File: config.mk
export PLATFORM = asap7
export DESIGN_NAME = prestage_sequencer_flat
export DESIGN_NICKNAME = d
export VERILOG_FILES = /design/src/rtl/prestage_sequencer_if.sv /design/src/rtl/prestage_sequencer.sv /design/src/flat_wrapper.sv
export SDC_FILE = /design/constraint.sdc
export NUM_CORES = 1
export LEC_CHECK = 0
export ABC_AREA = 1
export BUFFER_PORTS_ARGS = -buffer_cell BUFx2_ASAP7_75t_R
export CAP_MARGIN = 20
export CORE_ASPECT_RATIO = 0.5
export CORE_UTILIZATION = 30
export CORNER = TC
export DETAILED_ROUTE_END_ITERATION = 10
export PLACE_DENSITY = 0.51
export SETUP_SLACK_MARGIN = 40.0
export SYNTH_ARGS = -nofsm -noshare
export SYNTH_HDL_FRONTEND = slang
export SYNTH_SLANG_ARGS = --single-unit
File: constraint.sdc
# times in ps, capacitances in fF
create_clock -name clk -period 299 [get_ports clk]
set_input_delay 59.8 -clock clk [delete_from_list [all_inputs] [get_ports clk]]
set_output_delay 59.8 -clock clk [all_outputs]
set_load 0.5 [all_outputs]
File: src/rtl/prestage_sequencer_if.sv
// rtl/prestage_sequencer_if.sv - board-input / display-output bundle for prestage_sequencer
//
// Signals:
//   tick        pacing enable, one clk wide
//   btn_up      raw level, capture code
//   btn_down    raw level, clear to IDLE
//   btn_left    raw level, submit guess
//   btn_right   raw level, start/restart round
//   sw[7:0]     code / guess value
//   state[2:0]  IDLE=0 ARMED=1 RUN=2 WIN=3 LOSE=4
//   led[7:0]    registered LED pattern
//   disp_val    {timer, attempts, 1'b0, state}
//   done        WIN or LOSE
//   match       WIN
// master drives the board inputs; slave is the sequencer.
interface prestage_sequencer_if;
    logic        tick;
    logic        btn_up;
    logic        btn_down;
    logic        btn_left;
    logic        btn_right;
    logic [7:0]  sw;
    logic [2:0]  state;
    logic [7:0]  led;
    logic [15:0] disp_val;
    logic        done;
    logic        match;

    modport master (
        output tick, btn_up, btn_down, btn_left, btn_right, sw,
        input  state, led, disp_val, done, match
    );

    modport slave (
        input  tick, btn_up, btn_down, btn_left, btn_right, sw,
        output state, led, disp_val, done, match
    );
endinterface

File: src/rtl/prestage_sequencer.sv
// rtl/prestage_sequencer.sv - game-round controller: button sync/edge detect, code capture, timed guessing round
//
// Ports:
//   clk    system clock, rising edge
//   rst_n  asynchronous active-low reset
//   bus    prestage_sequencer_if.slave (buttons, sw, tick in; state, led, disp_val, done, match out)
// Parameters:
//   TIME_LIMIT  round length in ticks (1..255)
//   MAX_TRIES   wrong guesses allowed before loss (1..15)
module prestage_sequencer #(
    parameter logic [7:0] TIME_LIMIT = 8'd60,
    parameter logic [3:0] MAX_TRIES  = 4'd5
) (
    input  logic                  clk,
    input  logic                  rst_n,
    prestage_sequencer_if.slave   bus
);

    typedef enum logic [2:0] {
        ST_IDLE  = 3'd0,
        ST_ARMED = 3'd1,
        ST_RUN   = 3'd2,
        ST_WIN   = 3'd3,
        ST_LOSE  = 3'd4
    } state_t;

    // Button vector order: [3]=up [2]=down [1]=left [0]=right
    logic [3:0] w_btn_raw;
    logic [3:0] r_sync1;
    logic [3:0] r_sync2;
    logic [3:0] r_prev;
    logic [3:0] w_pulse;

    assign w_btn_raw = {bus.btn_up, bus.btn_down, bus.btn_left, bus.btn_right};
    assign w_pulse   = r_sync2 & ~r_prev;

    always_ff @(posedge clk or negedge rst_n) begin
        if (!rst_n) begin
            r_sync1 <= 4'd0;
            r_sync2 <= 4'd0;
            r_prev  <= 4'd0;
        end else begin
            r_sync1 <= w_btn_raw;
            r_sync2 <= r_sync1;
            r_prev  <= r_sync2;
        end
    end

    state_t     r_state;
    logic [7:0] r_code;
    logic [7:0] r_timer;
    logic [3:0] r_attempts;
    logic [7:0] r_led;

    state_t     w_state_nxt;
    logic [7:0] w_code_nxt;
    logic [7:0] w_timer_nxt;
    logic [3:0] w_attempts_nxt;
    logic [7:0] w_led_nxt;
    logic       w_won;
    logic       w_lost;
    logic [3:0] w_att_inc;

    always_ff @(posedge clk or negedge rst_n) begin
        if (!rst_n) begin
            r_state    <= ST_IDLE;
            r_code     <= 8'd0;
            r_timer    <= 8'd0;
            r_attempts <= 4'd0;
            r_led      <= 8'd0;
        end else begin
            r_state    <= w_state_nxt;
            r_code     <= w_code_nxt;
            r_timer    <= w_timer_nxt;
            r_attempts <= w_attempts_nxt;
            r_led      <= w_led_nxt;
        end
    end

    // Only one button pulse acts per cycle (down > up > right > left); within
    // RUN the guess and the tick are folded together so both limits are seen.
    always_comb begin
        w_state_nxt    = r_state;
        w_code_nxt     = r_code;
        w_timer_nxt    = r_timer;
        w_attempts_nxt = r_attempts;
        w_led_nxt      = r_led;
        w_won          = 1'b0;
        w_lost         = 1'b0;
        w_att_inc      = r_attempts + 4'd1;

        if (w_pulse[2]) begin
            w_state_nxt    = ST_IDLE;
            w_code_nxt     = 8'd0;
            w_timer_nxt    = 8'd0;
            w_attempts_nxt = 4'd0;
            w_led_nxt      = 8'd0;
        end else if (w_pulse[3] && (r_state == ST_IDLE || r_state == ST_ARMED)) begin
            w_state_nxt = ST_ARMED;
            w_code_nxt  = bus.sw;
            w_led_nxt   = bus.sw;
        end else if (w_pulse[0] && (r_state == ST_ARMED || r_state == ST_WIN || r_state == ST_LOSE)) begin
            w_state_nxt    = ST_RUN;
            w_timer_nxt    = TIME_LIMIT;
            w_attempts_nxt = 4'd0;
            w_led_nxt      = 8'd0;
        end else if (r_state == ST_RUN) begin
            if (w_pulse[1]) begin
                if (bus.sw == r_code) begin
                    w_won     = 1'b1;
                    w_led_nxt = 8'hFF;
                end else begin
                    // Hint: a 1 marks a bit the guess already has right.
                    w_led_nxt      = ~(bus.sw ^ r_code);
                    w_attempts_nxt = w_att_inc;
                    if (w_att_inc == MAX_TRIES) begin
                        w_lost = 1'b1;
                    end
                end
            end
            if (bus.tick && r_timer != 8'd0) begin
                w_timer_nxt = r_timer - 8'd1;
                if (r_timer == 8'd1) begin
                    w_lost = 1'b1;
                end
            end
            // A correct guess beats a timer or tries expiry in the same cycle.
            if (w_won) begin
                w_state_nxt = ST_WIN;
            end else if (w_lost) begin
                w_state_nxt = ST_LOSE;
                w_led_nxt   = r_code;
            end
        end
    end

    assign bus.state    = r_state;
    assign bus.led      = r_led;
    assign bus.disp_val = {r_timer, r_attempts, 1'b0, r_state};
    assign bus.done     = (r_state == ST_WIN) || (r_state == ST_LOSE);
    assign bus.match    = (r_state == ST_WIN);

endmodule
File: src/flat_wrapper.sv
// flat-port wrapper written by rule: the top's interface ports become plain ports
module prestage_sequencer_flat 
#(
    parameter logic [7:0] TIME_LIMIT = 8'd60,
    parameter logic [3:0] MAX_TRIES  = 4'd5
)
  (clk, rst_n, bus_tick, bus_btn_up, bus_btn_down, bus_btn_left, bus_btn_right, bus_sw, bus_state, bus_led, bus_disp_val, bus_done, bus_match);
  prestage_sequencer_if bus_i ();
  input  logic clk;
  input  logic rst_n;
  input wire logic [$bits(bus_i.tick)-1:0] bus_tick;
  input wire logic [$bits(bus_i.btn_up)-1:0] bus_btn_up;
  input wire logic [$bits(bus_i.btn_down)-1:0] bus_btn_down;
  input wire logic [$bits(bus_i.btn_left)-1:0] bus_btn_left;
  input wire logic [$bits(bus_i.btn_right)-1:0] bus_btn_right;
  input wire logic [$bits(bus_i.sw)-1:0] bus_sw;
  output wire logic [$bits(bus_i.state)-1:0] bus_state;
  output wire logic [$bits(bus_i.led)-1:0] bus_led;
  output wire logic [$bits(bus_i.disp_val)-1:0] bus_disp_val;
  output wire logic [$bits(bus_i.done)-1:0] bus_done;
  output wire logic [$bits(bus_i.match)-1:0] bus_match;
  assign bus_i.tick = bus_tick;
  assign bus_i.btn_up = bus_btn_up;
  assign bus_i.btn_down = bus_btn_down;
  assign bus_i.btn_left = bus_btn_left;
  assign bus_i.btn_right = bus_btn_right;
  assign bus_i.sw = bus_sw;
  assign bus_state = bus_i.state;
  assign bus_led = bus_i.led;
  assign bus_disp_val = bus_i.disp_val;
  assign bus_done = bus_i.done;
  assign bus_match = bus_i.match;
  prestage_sequencer #(.TIME_LIMIT(TIME_LIMIT), .MAX_TRIES(MAX_TRIES)) u_core (.clk(clk), .rst_n(rst_n), .bus(bus_i));
endmodule
== Word-level counts from Yosys, hierarchy flattened ==
Index checks and enable logic that the tools add are counted.
Storage, ports and cells
  register bits: 43
  logic and storage cells: 83
  output and inout port bits: 29
  input port bits: 15
Operators by class
  mux-type cells: 42
  $add $sub $neg: 2
  reduce and logical (&&, ||, !) cells: 18
  bitwise gates (word level): 4
  eq/ne operators: 9
Operator list (count)
  $mux 8: 15
  $mux 4: 6
  $mux 3: 6
  $mux 1: 15
  $reduce_bool 3->1: 3
  $eq 8x1->1 const B: 1
  $eq 8x8->1: 1
  $not 8->8: 1
  $reduce_bool 8->1: 1
  $sub 8x1->8 const B: 1
  $xor 8x8->8: 1
  $eq 3x2->1 const B: 2
  $reduce_bool 5->1: 1
  $add 4x1->4 const B: 1
  $and 4x4->4: 1
  $eq 4x3->1 const B: 1
  $logic_or 1x1->1: 4
  $not 4->4: 1
  $reduce_and 4->1: 1
  $reduce_bool 4->1: 1
  $eq 3x1->1 const B: 1
  $eq 3x3->1 const B: 1
  $logic_and 1x1->1: 3
  $logic_not 3->1: 1
  other kinds (5): 5

== Logic depth before layout (Yosys ltp) ==
Gate-level depths: netlist (run 1).
  word-level depth: 17
  gate-level depth with buffers: 10
  depth with buffers taken out: 10

== Worst setup path before layout (run 1) ==
No wires, ideal clock.
  path kind: register to register
  start: register u_core.r_state[2], in the netlist u_core.bus.state[2]
  end: register u_core.r_attempts[1]
  library setup time: 28.6 ps
  slack: -11.1 ps
  period minus slack after synthesis: 310.1 ps
  cell stages (with the launch flop): 9
  arrival: 281.6 ps
  path buffers: 0
  required time: 270.4 ps
  cell sequence: DFFASRHQNx1 INVx4 AND3x1 AO21x2 AOI21x1 INVx2 OAI21x1 NOR2x1 AOI21x1
Between the ends
  cells in the longest elaborated chain, start to end: 7
  elaborated cells between the ends (all ways): 18
  those cells by class: eq/ne (6); mux (3); reduce/logical (9)
RTL lines
  from (decl): line prestage_sequencer.sv:49  | state_t r_state;
  from (signal assigned): line prestage_sequencer.sv:72  | r_state <= w_state_nxt;
  $eq 3x1->1 / $eq 3x2->1 (equally long branches): line prestage_sequencer.sv:98, prestage_sequencer.sv:102
  $logic_or 1x1->1 (2 in series): line prestage_sequencer.sv:102  | end else if (w_pulse[0] && (r_state == ST_ARMED || r_state == ST_WIN || r_state == ST_LOSE)) begin
  $logic_and 1x1->1: line prestage_sequencer.sv:102
  $mux 4: line prestage_sequencer.sv:102
  $mux 4: line prestage_sequencer.sv:98  | end else if (w_pulse[3] && (r_state == ST_IDLE || r_state == ST_ARMED)) begin
  $mux 4: line prestage_sequencer.sv:92  | if (w_pulse[2]) begin
  to (signal assigned): line prestage_sequencer.sv:75  | r_attempts <= w_attempts_nxt;
  to (decl): line prestage_sequencer.sv:52  | logic [3:0] r_attempts;
Several ways; a longest one is shown, not always the timed one. The select of a mux whose other input is x is not followed.
A chain may end at the register's enable or synchronous reset.

== Worst setup path in the final report (run 1) ==
  start: register u_core.r_state[2], in the netlist u_core.bus.state[2]
  end: register u_core.r_led[1], in the netlist u_core.bus.led[1]
Between the ends
  cells in the longest elaborated chain, start to end: 7
  elaborated cells between the ends (all ways): 14
  those cells by class: eq/ne (4); mux (3); reduce/logical (7)
RTL lines
  $eq 3x1->1 / $eq 3x2->1 (equally long branches): line prestage_sequencer.sv:98, prestage_sequencer.sv:102
  $logic_or 1x1->1 (2 in series): line prestage_sequencer.sv:102
  $logic_and 1x1->1: line prestage_sequencer.sv:102
  $mux 8: line prestage_sequencer.sv:102
  $mux 8: line prestage_sequencer.sv:98
  $mux 8: line prestage_sequencer.sv:92
  to (signal assigned): line prestage_sequencer.sv:76  | r_led <= w_led_nxt;
  to (decl): line prestage_sequencer.sv:53  | logic [7:0] r_led;
Several ways; a longest one is shown, not always the timed one.

==> reports/summary.txt, run 1 <==
Hold Vio Cnt, Final: 0
Clock-pin slew on the worst setup and hold paths: 27 ps
Post-synthesis simple-gate area fraction: 22.76%
Total core area: 133.8 µm²
Required @ worst endpoint: 340 ps
Drt via density: 5.872
Die Y: 10.29 µm
Max Cap Viol: 0
Hold Path Cell Cnt: 2
Post-Syn Area: 41.19 µm²
Row cnt: 30
Clock root buffer: BUFx4
Fin Clk Skew: 4.090 ps
DR vias: 3024
Number of global-route vias before repair: 2896
Worst EP arrival: 327 ps
Fin nets: 469
H-Tree Depth: 2
Yosys warns: 1
Setup total negative slack: 0 ps
Seq cells post-synth: 43
PortBufs: 42
Min-delay src: bus_btn_down
Final WS setup: 13.68 ps
RSZ-0062 raised after global routing: true
Placed Cells: 481
Worst slack, placed: 1.444 ps
Area delta synth->final: 32.53%
Clock buffer count from CTS: 5
Post-synthesis sequential area ratio: 39.58%
Final WL: 821 µm
Largest family of logic cells by synthesized area: compound AO/OA/AOI/OAI gates
Critical path class: register to register
Final setup fails: 0
Power density over the cells: 18610 nW/µm²
Synth cell types: 34
Final min period: 285.3 ps
Wirelength per Cell: 1.594 µm
Register area: 16.30 µm²
Startpoint types: register
Fill count: 701
Post-DP HPWL: 619.3 µm
R2R cell count: 9
CP Capture Type: register
Max Clk Rate: 3505 MHz
Cell leakage power: 0.04160 µW
Non-Filler Instances: 515
Iter 0 DRT Violations: 109
VDD IR-drop max: 0.004207 V
CTS tree: done
Diode count: 0
First-pass GRT wire length: 1.385 mm
Placed Area: 50.90 µm²
Pin count of the biggest net entering global routing: 44
Detail Route Antenna Nets: 0
Share of layout cells above drive strength 1: 42.42%
Total GRT Usage: 5.569%
Post-route cell area: 54.59 µm²
Final Core Density: 40.78%
Outcome: completed
XOR/XNOR Fraction of Synth Area: 4.283%
RD Place Congestion: 0.5472
Die area: 191.0 µm²
R2r startpoint: u_core.bus.state[2]
IO Pins: 44
Global route overflow: 0
Post-synthesis adder-cell area fraction: 0%
Initial Util: 30.77%
Compound-gate portion of the synthesized area: 24.18%
Crit Path Max Fanout: 8
DR pass1 iterations: 3
RR Endpoint: u_core.bus.led[1]
Hold Crit Endpoint: u_core.r_sync1[2]
Clock tree buffer depth: 2
Least-Margin Pin Slew: 203.2 ps
Worst-skew pair later-pin latency: 58 ps
Flop2flop setup slack: 14 ps
Final Slew Violations: 0
Slew margin rel.: 36.49%
Instance count of the mapped netlist: 308
Footprint of the multi-input gates: 21.74 µm²
Die W: 18.57 µm
Period utilization: 95.42%
Syn_area_per_cell: 0.1337 µm²
DRC viols: 0
TritonCTS Sinks: 43
Hold WC Path Type: primary input to register
==> state kept, by name (all words and copies together) (netlist names) <==
name and flops:
u_core.bus.led 8, u_core.bus.state 3, u_core.r_attempts 4, u_core.r_code 8
u_core.r_prev 4, u_core.r_sync1 4, u_core.r_sync2 4, u_core.r_timer 8
==> where the power goes <==
group          leakage (µW)  internal [µW]  switching, µW
registers           0.00723            218           29.8
clock network      0.000853           34.8           60.9
logic                0.0335            335            337
total                0.0416            588            428
==> Yosys cell counts <==
library cell,instances,share of area (%)
NOR2x1,30,6.4
AO32x1,1,0.28
OR2x2,1,0.21
BUFx12f,1,0.64
AND4x2,1,0.28
BUFx2,9,1.6
BUFx4f,1,0.28
TIELOx1,1,0.11
AO21x1,12,2.5
AOI21x1,24,6.8
NOR2x2,2,0.71
OR3x1,2,0.42
BUFx6f,1,0.35
TIEHIx1,1,0.11
XOR2x2,3,1.2
NOR3x1,1,0.39
NAND3x1,2,0.78
AND3x1,5,1.1
INVx1,46,4.9
NAND2x1,27,5.7
INVx4,1,0.21
AND2x4,1,0.35
OAI22x1,5,1.8
XNOR2x2,8,3.1
OR2x4,1,0.28
OAI21x1,33,9.3
AND2x2,19,4.0
DFFASRHQNx1,43,40
AO22x1,3,0.96
AO21x2,1,0.25
NAND2x2,6,2.1
INVx2,6,0.85
INVx3,1,0.18
OA21x2,9,2.2
==> stage by stage <==
stage / power, µW / hold slack, ps
after detailed placement: 855.1 / 47.30
after CTS: 1003 / 13.19
final: 1016 / 15.42
after floorplan: 702.9 / 38.64
after global placement: 854.6 / 46.64
after global routing: 1065 / 10.81
==> area by class of cell <==
class / count / share of cell area (%)
multi-input cells: 197 / 39.82
flip-flops and latches: 43 / 29.86
repair buffers: 109 / 17.39
inverters: 54 / 4.834
tie cells: 44 / 3.526
well taps: 60 / 3.205
clock buffers: 5 / 0.9348
clock inverters: 3 / 0.4274
==> metal layers <==
layer / vias to the layer above / wire length (µm) / part of all wire, % / GRT usage [%]
M7: - / 0 / 0 / 0
M6: 0 / 0 / 0 / 0
M5: 0 / 30 / 3.7 / 1.633
M4: 38 / 42 / 5.1 / 1.681
M3: 99 / 381 / 46 / 10.22
M2: 1674 / 366 / 45 / 13.74
M1: 1213 / - / - / -
==> kinds of logic after synthesis <==
kind of cell              Yosys count
xor gates and xnor gates           11
DFF                                43
and+or+nand+nor                    98
buffers and inverters              66
AOI/OAI and AO/OA                  88
other                               2
==> repair_timing <==
item                       4_1_cts  5_1_grt
setup endpoints to repair       27       27
hold buffers                     4        0
hold endpoints to repair         4        0
setup buffers                   16        5
resized for setup               18        9
gates cloned                     1        0
pin swaps                       21        5
==> worst max path at each step <==
stage,start,end,slack (ps),cells after the start
2_1_floorplan,u_core.bus.state[2],u_core.r_attempts[1],-9,8
3_3_place_gp,bus_sw[4],u_core.r_attempts[1],4,9
3_5_place_dp,bus_sw[4],u_core.r_attempts[1],1,9
4_1_cts,u_core.bus.state[2],u_core.r_attempts[2],8,8
5_1_grt,u_core.bus.state[2],u_core.r_attempts[2],0.9,8
6_report,u_core.bus.state[2],u_core.bus.led[1],14,9
==> critical path: stages (launching register included) <==
cell and delay [ps]:
DFFASRHQNx1 79, INVx4 11, AND3x1 19, AO21x2 29, BUFx3 20, AOI21x1 21, NAND2x2 21, BUFx6f 29
OA21x2 23, AOI21x1 12
==> cell usage in the layout, fill, tap and decap left out, types with 10 or more instances in the layout <==
cell	synthesis	final
BUFx3	0	56
INVx1	46	41
AND2x2	19	19
BUFx2	9	43
DFFASRHQNx1	43	43
NAND2x1	27	25
NOR2x2	2	11
TIEHIx1	1	43
AOI21x1	24	24
BUFx6f	1	10
OAI21x1	33	33
NOR2x1	30	21
AO21x1	12	12
Note: power is estimated with default switching activity, not from simulation.
==> inputs of run 2 (changes only) <==
PLACE_DENSITY = 0.49   (was 0.51)
clock period = 360 ps   (was 299 ps; I/O delays follow)
==> run 2 against run 1 <==
Against the previous run: clock skew increased by 0.17 ps; clock power down 11%; core utilization down 3.5 points; critical path depth down 5; sequential power fell by 13%; critical path type is now register to primary output.
==> reports/summary.txt, run 2 (synthesis results as in run 1) <==
RD Place Congestion: 0.5563 (+1.7%)
Worst-skew pair later-pin latency: 59 ps (about the same)
PortBufs: 42 (unchanged)
Cell leakage power: 0.03447 µW (-17%)
RSZ-0062 raised after global routing: false
Wirelength per Cell: 1.707 µm (+7.1%)
Outcome: completed
CP Capture Type: primary output
Final WL: 809 µm (-1.5%)
Crit Path Max Fanout: 3 (-5)
Wl on M2: 346 µm (-5.5%)
Fin Clk Skew: 4.256 ps (+0.1668 ps)
Global route overflow: 0 (unchanged)
Max Cap Viol: 0 (unchanged)
Detail Route M3 WL: 386 µm (+1.3%)
Iter 0 DRT Violations: 37 (-66%)
Slew margin rel.: 37.51% (+1.0 points)
CTS tree: done
R2R cell count: 9 (unchanged)
Worst EP arrival: 238 ps (-89 ps)
Clock-pin slew on the worst setup and hold paths: 29 ps (+2 ps)
Non-Filler Instances: 474 (-8.0%)
Clock tree buffer depth: 2 (unchanged)
Hold WC Path Type: primary input to register
Detail Route Antenna Nets: 0 (unchanged)
Hold Vio Cnt, Final: 0 (unchanged)
Clock buffer count from CTS: 5 (unchanged)
Pin count of the biggest net entering global routing: 44 (unchanged)
Hold Crit Endpoint: u_core.r_sync1[0]
Period utilization: 86.02%
Post-DP HPWL: 610.2 µm (-1.5%)
Power density over the cells: 15210 nW/µm² (-18%)
Share of layout cells above drive strength 1: 33.09% (-9.3 points)
Min-delay src: bus_btn_right
Setup total negative slack: 0 ps (unchanged)
M4 WL: 44 µm (+4.8%)
Number of global-route vias before repair: 2765 (-4.5%)
Post-CTS Hold Buffers: 0 (-4)
Critical path class: register to primary output
Placed Cells: 447 (-7.1%)
Startpoint types: register
TritonCTS Sinks: 43 (unchanged)
Total Power: 759.1 µW (-25%)
Die Y: 10.29 µm (unchanged)
Commonest cells after routing, fill and taps aside: 46 x INVx1, 43 x DFFASRHQNx1, 43 x TIEHIx1
Fin nets: 428 (-8.7%)
Row cnt: 30 (unchanged)
CP max stage delay: 79 ps (about the same)
Required @ worst endpoint: 288 ps (-52 ps)
Flop2flop setup slack: 53 ps (+40 ps)
VDD IR-drop max: 0.003991 V (-5.1%)
Clock root buffer: BUFx4
CP cell instances: BUFx3 -> AND3x1 -> OR2x4 -> BUFx2
First-pass GRT wire length: 1.315 mm (-5.1%)
R2r startpoint: u_core.bus.state[2]
Least-Margin Pin Slew: 200.0 ps (-3.272 ps)
Drt via density: 5.975 (+1.8%)
IO Pins: 44 (unchanged)
Total GRT Usage: 5.340% (-0.23 points)
Area delta synth->final: 21.17%
Max Clk Rate: 3229 MHz
Crit path from: u_core.bus.state[2]
H-Tree Depth: 2 (unchanged)
RR Endpoint: u_core.bus.state[0]
Fill count: 696 (-0.71%)
CP max-delay cell: DFFASRHQNx1
Total core area: 133.8 µm² (unchanged)
Final min period: 309.7 ps
DR vias: 2832 (-6.3%)
Final setup fails: 0 (unchanged)
Hold Path Cell Cnt: 1 (-1)
DRC viols: 0 (unchanged)
DR pass1 iterations: 2 (-1)
Die W: 18.57 µm (unchanged)
Most common cell after layout, fill and taps aside: INVx1
Die area: 191.0 µm² (unchanged)
Final Slew Violations: 0 (unchanged)
Initial Util: 30.77% (unchanged)
Diode count: 0 (unchanged)
[run 2: final cells by class]
cell class	count	area, µm²	area share (%)
clock buffers	5	0.5103	1.022
clock inverters	3	0.2916	0.5843
inverters	54	2.522	5.054
multi-input cells	197	21.16	42.39
flip-flops and latches	43	16.30	32.66
well taps	60	1.750	3.506
tie cells	44	1.925	3.856
repair buffers	68	5.453	10.93
[run 2: routing by layer]
layer  vias up  part of all wire (%)  track usage (%)
M4          37                   5.4            1.681
M2        1568                    43            12.30
M6           0                     0                0
M7           -                     0                0
M3          96                    48            10.36
M5           0                   4.0            1.741
M1        1131                     -                -
[run 2: critical path: cells and delay by family, from the launching register on]
kind | cells | cell delay, ps
buffers and inverters | 2 | 50
flip-flops | 1 | 79
AND/OR/NAND/NOR | 2 | 50
[run 2: how the worst max path moves through the flow]
stage                                       to  slack (ps)  cells after the start
after floorplan           u_core.r_attempts[1]          50                      8
after global placement       u_core.r_timer[2]          32                     10
after detailed placement     u_core.r_timer[2]          28                     10
after CTS                    u_core.r_timer[0]          40                     10
after global routing       u_core.bus.state[0]          40                      9
final                                 bus_done          50                      4
[run 2: where the power goes]
| group | leakage, µW | internal (µW) | switching [µW] |
|---|---|---|---|
| combinational | 0.0263 | 215 | 243 |
| clock | 0.000955 | 30.3 | 55.2 |
| sequential | 0.00723 | 181 | 34.9 |
[run 2: timing repair]
item,4_1_cts,5_1_grt
pin swaps,0,4
endpoints found under the setup margin,15,18
resized for setup,0,1
setup buffers,4,15
[run 2: through the flow]
| step | hold WS [ps] | worst slack (ps) | cell area (µm²) | utilization, % |
|---|---|---|---|---|
| floorplan | 46.63 | 49.85 | 43.03 | - |
| global placement | 46.96 | 31.57 | 47.33 | 35.36 |
| detailed placement | 47.04 | 27.90 | 47.33 | 35.36 |
| CTS | 7.265 | 39.70 | 48.48 | 36.22 |
| global route | 4.004 | 40.45 | 49.91 | 37.29 |
| finish | 8.890 | 50.32 | 49.91 | 37.29 |
==> inputs of run 3 (changes only) <==
CORE_ASPECT_RATIO = 1.75   (was 0.5)
GPL_ROUTABILITY_DRIVEN = 0   (was unset)
==> run 3 against run 2 <==
Against the previous run: clock skew down 0.26 ps; power up 0.74%; routed wire length up 3.0%; die area down 0.52%; via count about the same; combinational power down 0.9%; sequential cell count unchanged.
==> reports/summary.txt, run 3 (synthesis results as in run 1) <==
Outcome: completed
Fin Clk Skew: 3.992 ps (-0.2645 ps)
Most common cell after layout, fill and taps aside: INVx1
Footprint of the multi-input gates: 21.10 µm² (-0.28%)
Min-delay src: bus_btn_right
Part of the power in registers: 28.2% (-0.3 points)
Hold Crit Endpoint: u_core.r_sync1[0]
Crit Path Max Fanout: 3 (unchanged)
Row cnt: 57 (+90%)
Iter 0 DRT Violations: 45 (+22%)
Slew margin rel.: 36.27% (-1.2 points)
TritonCTS Sinks: 43 (unchanged)
Pin count of the biggest net entering global routing: 44 (unchanged)
R2R cell count: 10 (+1)
Power density over the cells: 14880 nW/µm² (-2.2%)
Clock root buffer: BUFx4
CP Capture Type: primary output
Final WL: 833 µm (+3.0%)
Number of global-route vias before repair: 2850 (+3.1%)
CP cell instances: BUFx3 -> AND3x1 -> OR2x4 -> BUFx2
Comb pwr share: 59.3% (-1.0 points)
Period utilization: 85.77% (-0.25 points)
Share of layout cells above drive strength 1: 32.20% (-0.90 points)
Hold Path Cell Cnt: 1 (unchanged)
DRC viols: 0 (unchanged)
DR vias: 2834 (+0.071%)
Detail Route Antenna Nets: 0 (unchanged)
Max Clk Rate: 3239 MHz (+0.29%)
Initial Util: 30.41% (-0.37 points)
Int Pwr: 439.7 µW (+3.1%)
Post-CTS Hold Buffers: 0 (unchanged)
Final setup fails: 0 (unchanged)
Max Cap Viol: 0 (unchanged)
Net Switching: 325.0 µW (-2.3%)
Die Y: 17.50 µm (+70%)
Switching share of total power: 42.50% (-1.3 points)
Final Slew Violations: 0 (unchanged)
Worst EP arrival: 237 ps (about the same)
Startpoint types: register
CP max-delay cell: DFFASRHQNx1
Area delta synth->final: 24.82%
Crit path from: u_core.bus.state[2]
Hold WC Path Type: primary input to register
Fill count: 722 (+3.7%)
CTS tree: done
Critical path class: register to primary output
DR pass1 iterations: 2 (unchanged)
H-Tree Depth: 2 (unchanged)
Drt via density: 5.408 (-9.5%)
Required @ worst endpoint: 288 ps (about the same)
Flop2flop setup slack: 53 ps (about the same)
Wirelength per Cell: 1.590 µm (-6.9%)
Setup total negative slack: 0 ps (unchanged)
Final Core Density: 37.95% (+0.66 points)
Clock buffer count from CTS: 5 (unchanged)
Total GRT Usage: 5.606% (+0.27 points)
Hold Vio Cnt, Final: 0 (unchanged)
R2r startpoint: u_core.bus.state[2]
RR Endpoint: u_core.r_timer[0]
Die area: 190.0 µm² (-0.52%)
RSZ-0062 raised after global routing: false
Clk network pwr share: 12.5% (+1.2 points)
Diode count: 0 (unchanged)
Commonest cells after routing, fill and taps aside: 46 x INVx1, 43 x DFFASRHQNx1, 43 x TIEHIx1
Total core area: 135.5 µm² (+1.2%)
Cell leakage power: 0.03472 µW (+0.73%)
Worst-skew pair later-pin latency: 58 ps (about the same)
VDD IR-drop max: 0.002883 V (-28%)
Cts repair resizes: 0 (unchanged)
Register area: 16.30 µm² (unchanged)
Die W: 10.86 µm (-42%)
Clock tree buffer depth: 2 (unchanged)
Clock-pin slew on the worst setup and hold paths: 27 ps (-2 ps)
Global route overflow: 0 (unchanged)
Final min period: 308.8 ps (-0.9012 ps)
First-pass GRT wire length: 1.357 mm (+3.2%)
Fin nets: 424 (-0.93%)
PortBufs: 42 (unchanged)
CP max stage delay: 78 ps (about the same)
Post-DP HPWL: 655.1 µm (+7.4%)
IO Pins: 44 (unchanged)
Least-Margin Pin Slew: 203.9 ps (+3.983 ps)
[run 3: final cells by class]
class	count	share of cell area (%)
clock buffers	7	1.730
repair buffers	64	10.27
inverters	54	4.906
tie cells	44	3.744
clock inverters	1	0.1418
multi-input cells	197	41.04
well taps	114	6.466
flip-flops and latches	43	31.71
[run 3: repair_timing]
item / in CTS / in global routing
hold endpoints to repair: 0 / 0
endpoints found under the setup margin: 14 / 7
pin swaps: 2 / 3
setup buffers: 10 / 7
gates cloned: 0 / 0
[run 3: worst max path at each step]
stage | end | cells after the start | slack [ps]
final | bus_done | 4 | 51
after global routing | u_core.r_timer[3] | 10 | 43
after CTS | u_core.bus.led[5] | 9 | 41
after detailed placement | u_core.bus.state[0] | 10 | 27
after global placement | u_core.bus.state[0] | 10 | 28
after floorplan | u_core.r_attempts[1] | 8 | 50
[run 3: metal layers]
metal | part of all wire, % | vias up | wire length, µm | global-route usage [%]
M7 | 0 | - | 0 | 0
M6 | 0 | 0 | 0 | 0
M5 | 3.4 | 0 | 28 | 1.924
M4 | 4.7 | 29 | 39 | 1.513
M3 | 60 | 82 | 497 | 13.89
M2 | 32 | 1600 | 267 | 9.527
M1 | - | 1123 | - | -
[run 3: power groups by stage]
stage	Sequential, µW	Clock (µW)	Combinational (µW)
after floorplan	221	0	349
after global placement	224	0	423
after detailed placement	224	0	425
after CTS	217	98.6	451
after global routing	218	102	481
final	215	95.9	453
[run 3: per-stage QoR]
| step | instances | instance area, µm² | setup slack [ps] | hold slack, ps | total power, µW |
|---|---|---|---|---|---|
| 2_1_floorplan | 350 | 43.03 | 49.85 | 46.63 | 569.9 |
| 3_3_place_gp | 499 | 48.73 | 28.31 | 46.91 | 647.1 |
| 3_5_place_dp | 499 | 48.73 | 27.02 | 47.24 | 649.2 |
| 4_1_cts | 517 | 50.74 | 41.01 | 8.858 | 766.3 |
| 5_1_grt | 524 | 51.41 | 42.51 | 6.910 | 800.7 |
| 6_report | 524 | 51.41 | 51.22 | 10.72 | 764.7 |
[run 3: critical path, delay by kind of cell (launching register included)]
kind          cells  cell delay (ps)
flops             1               78
simple gates      2               52
buf+inv           2               49
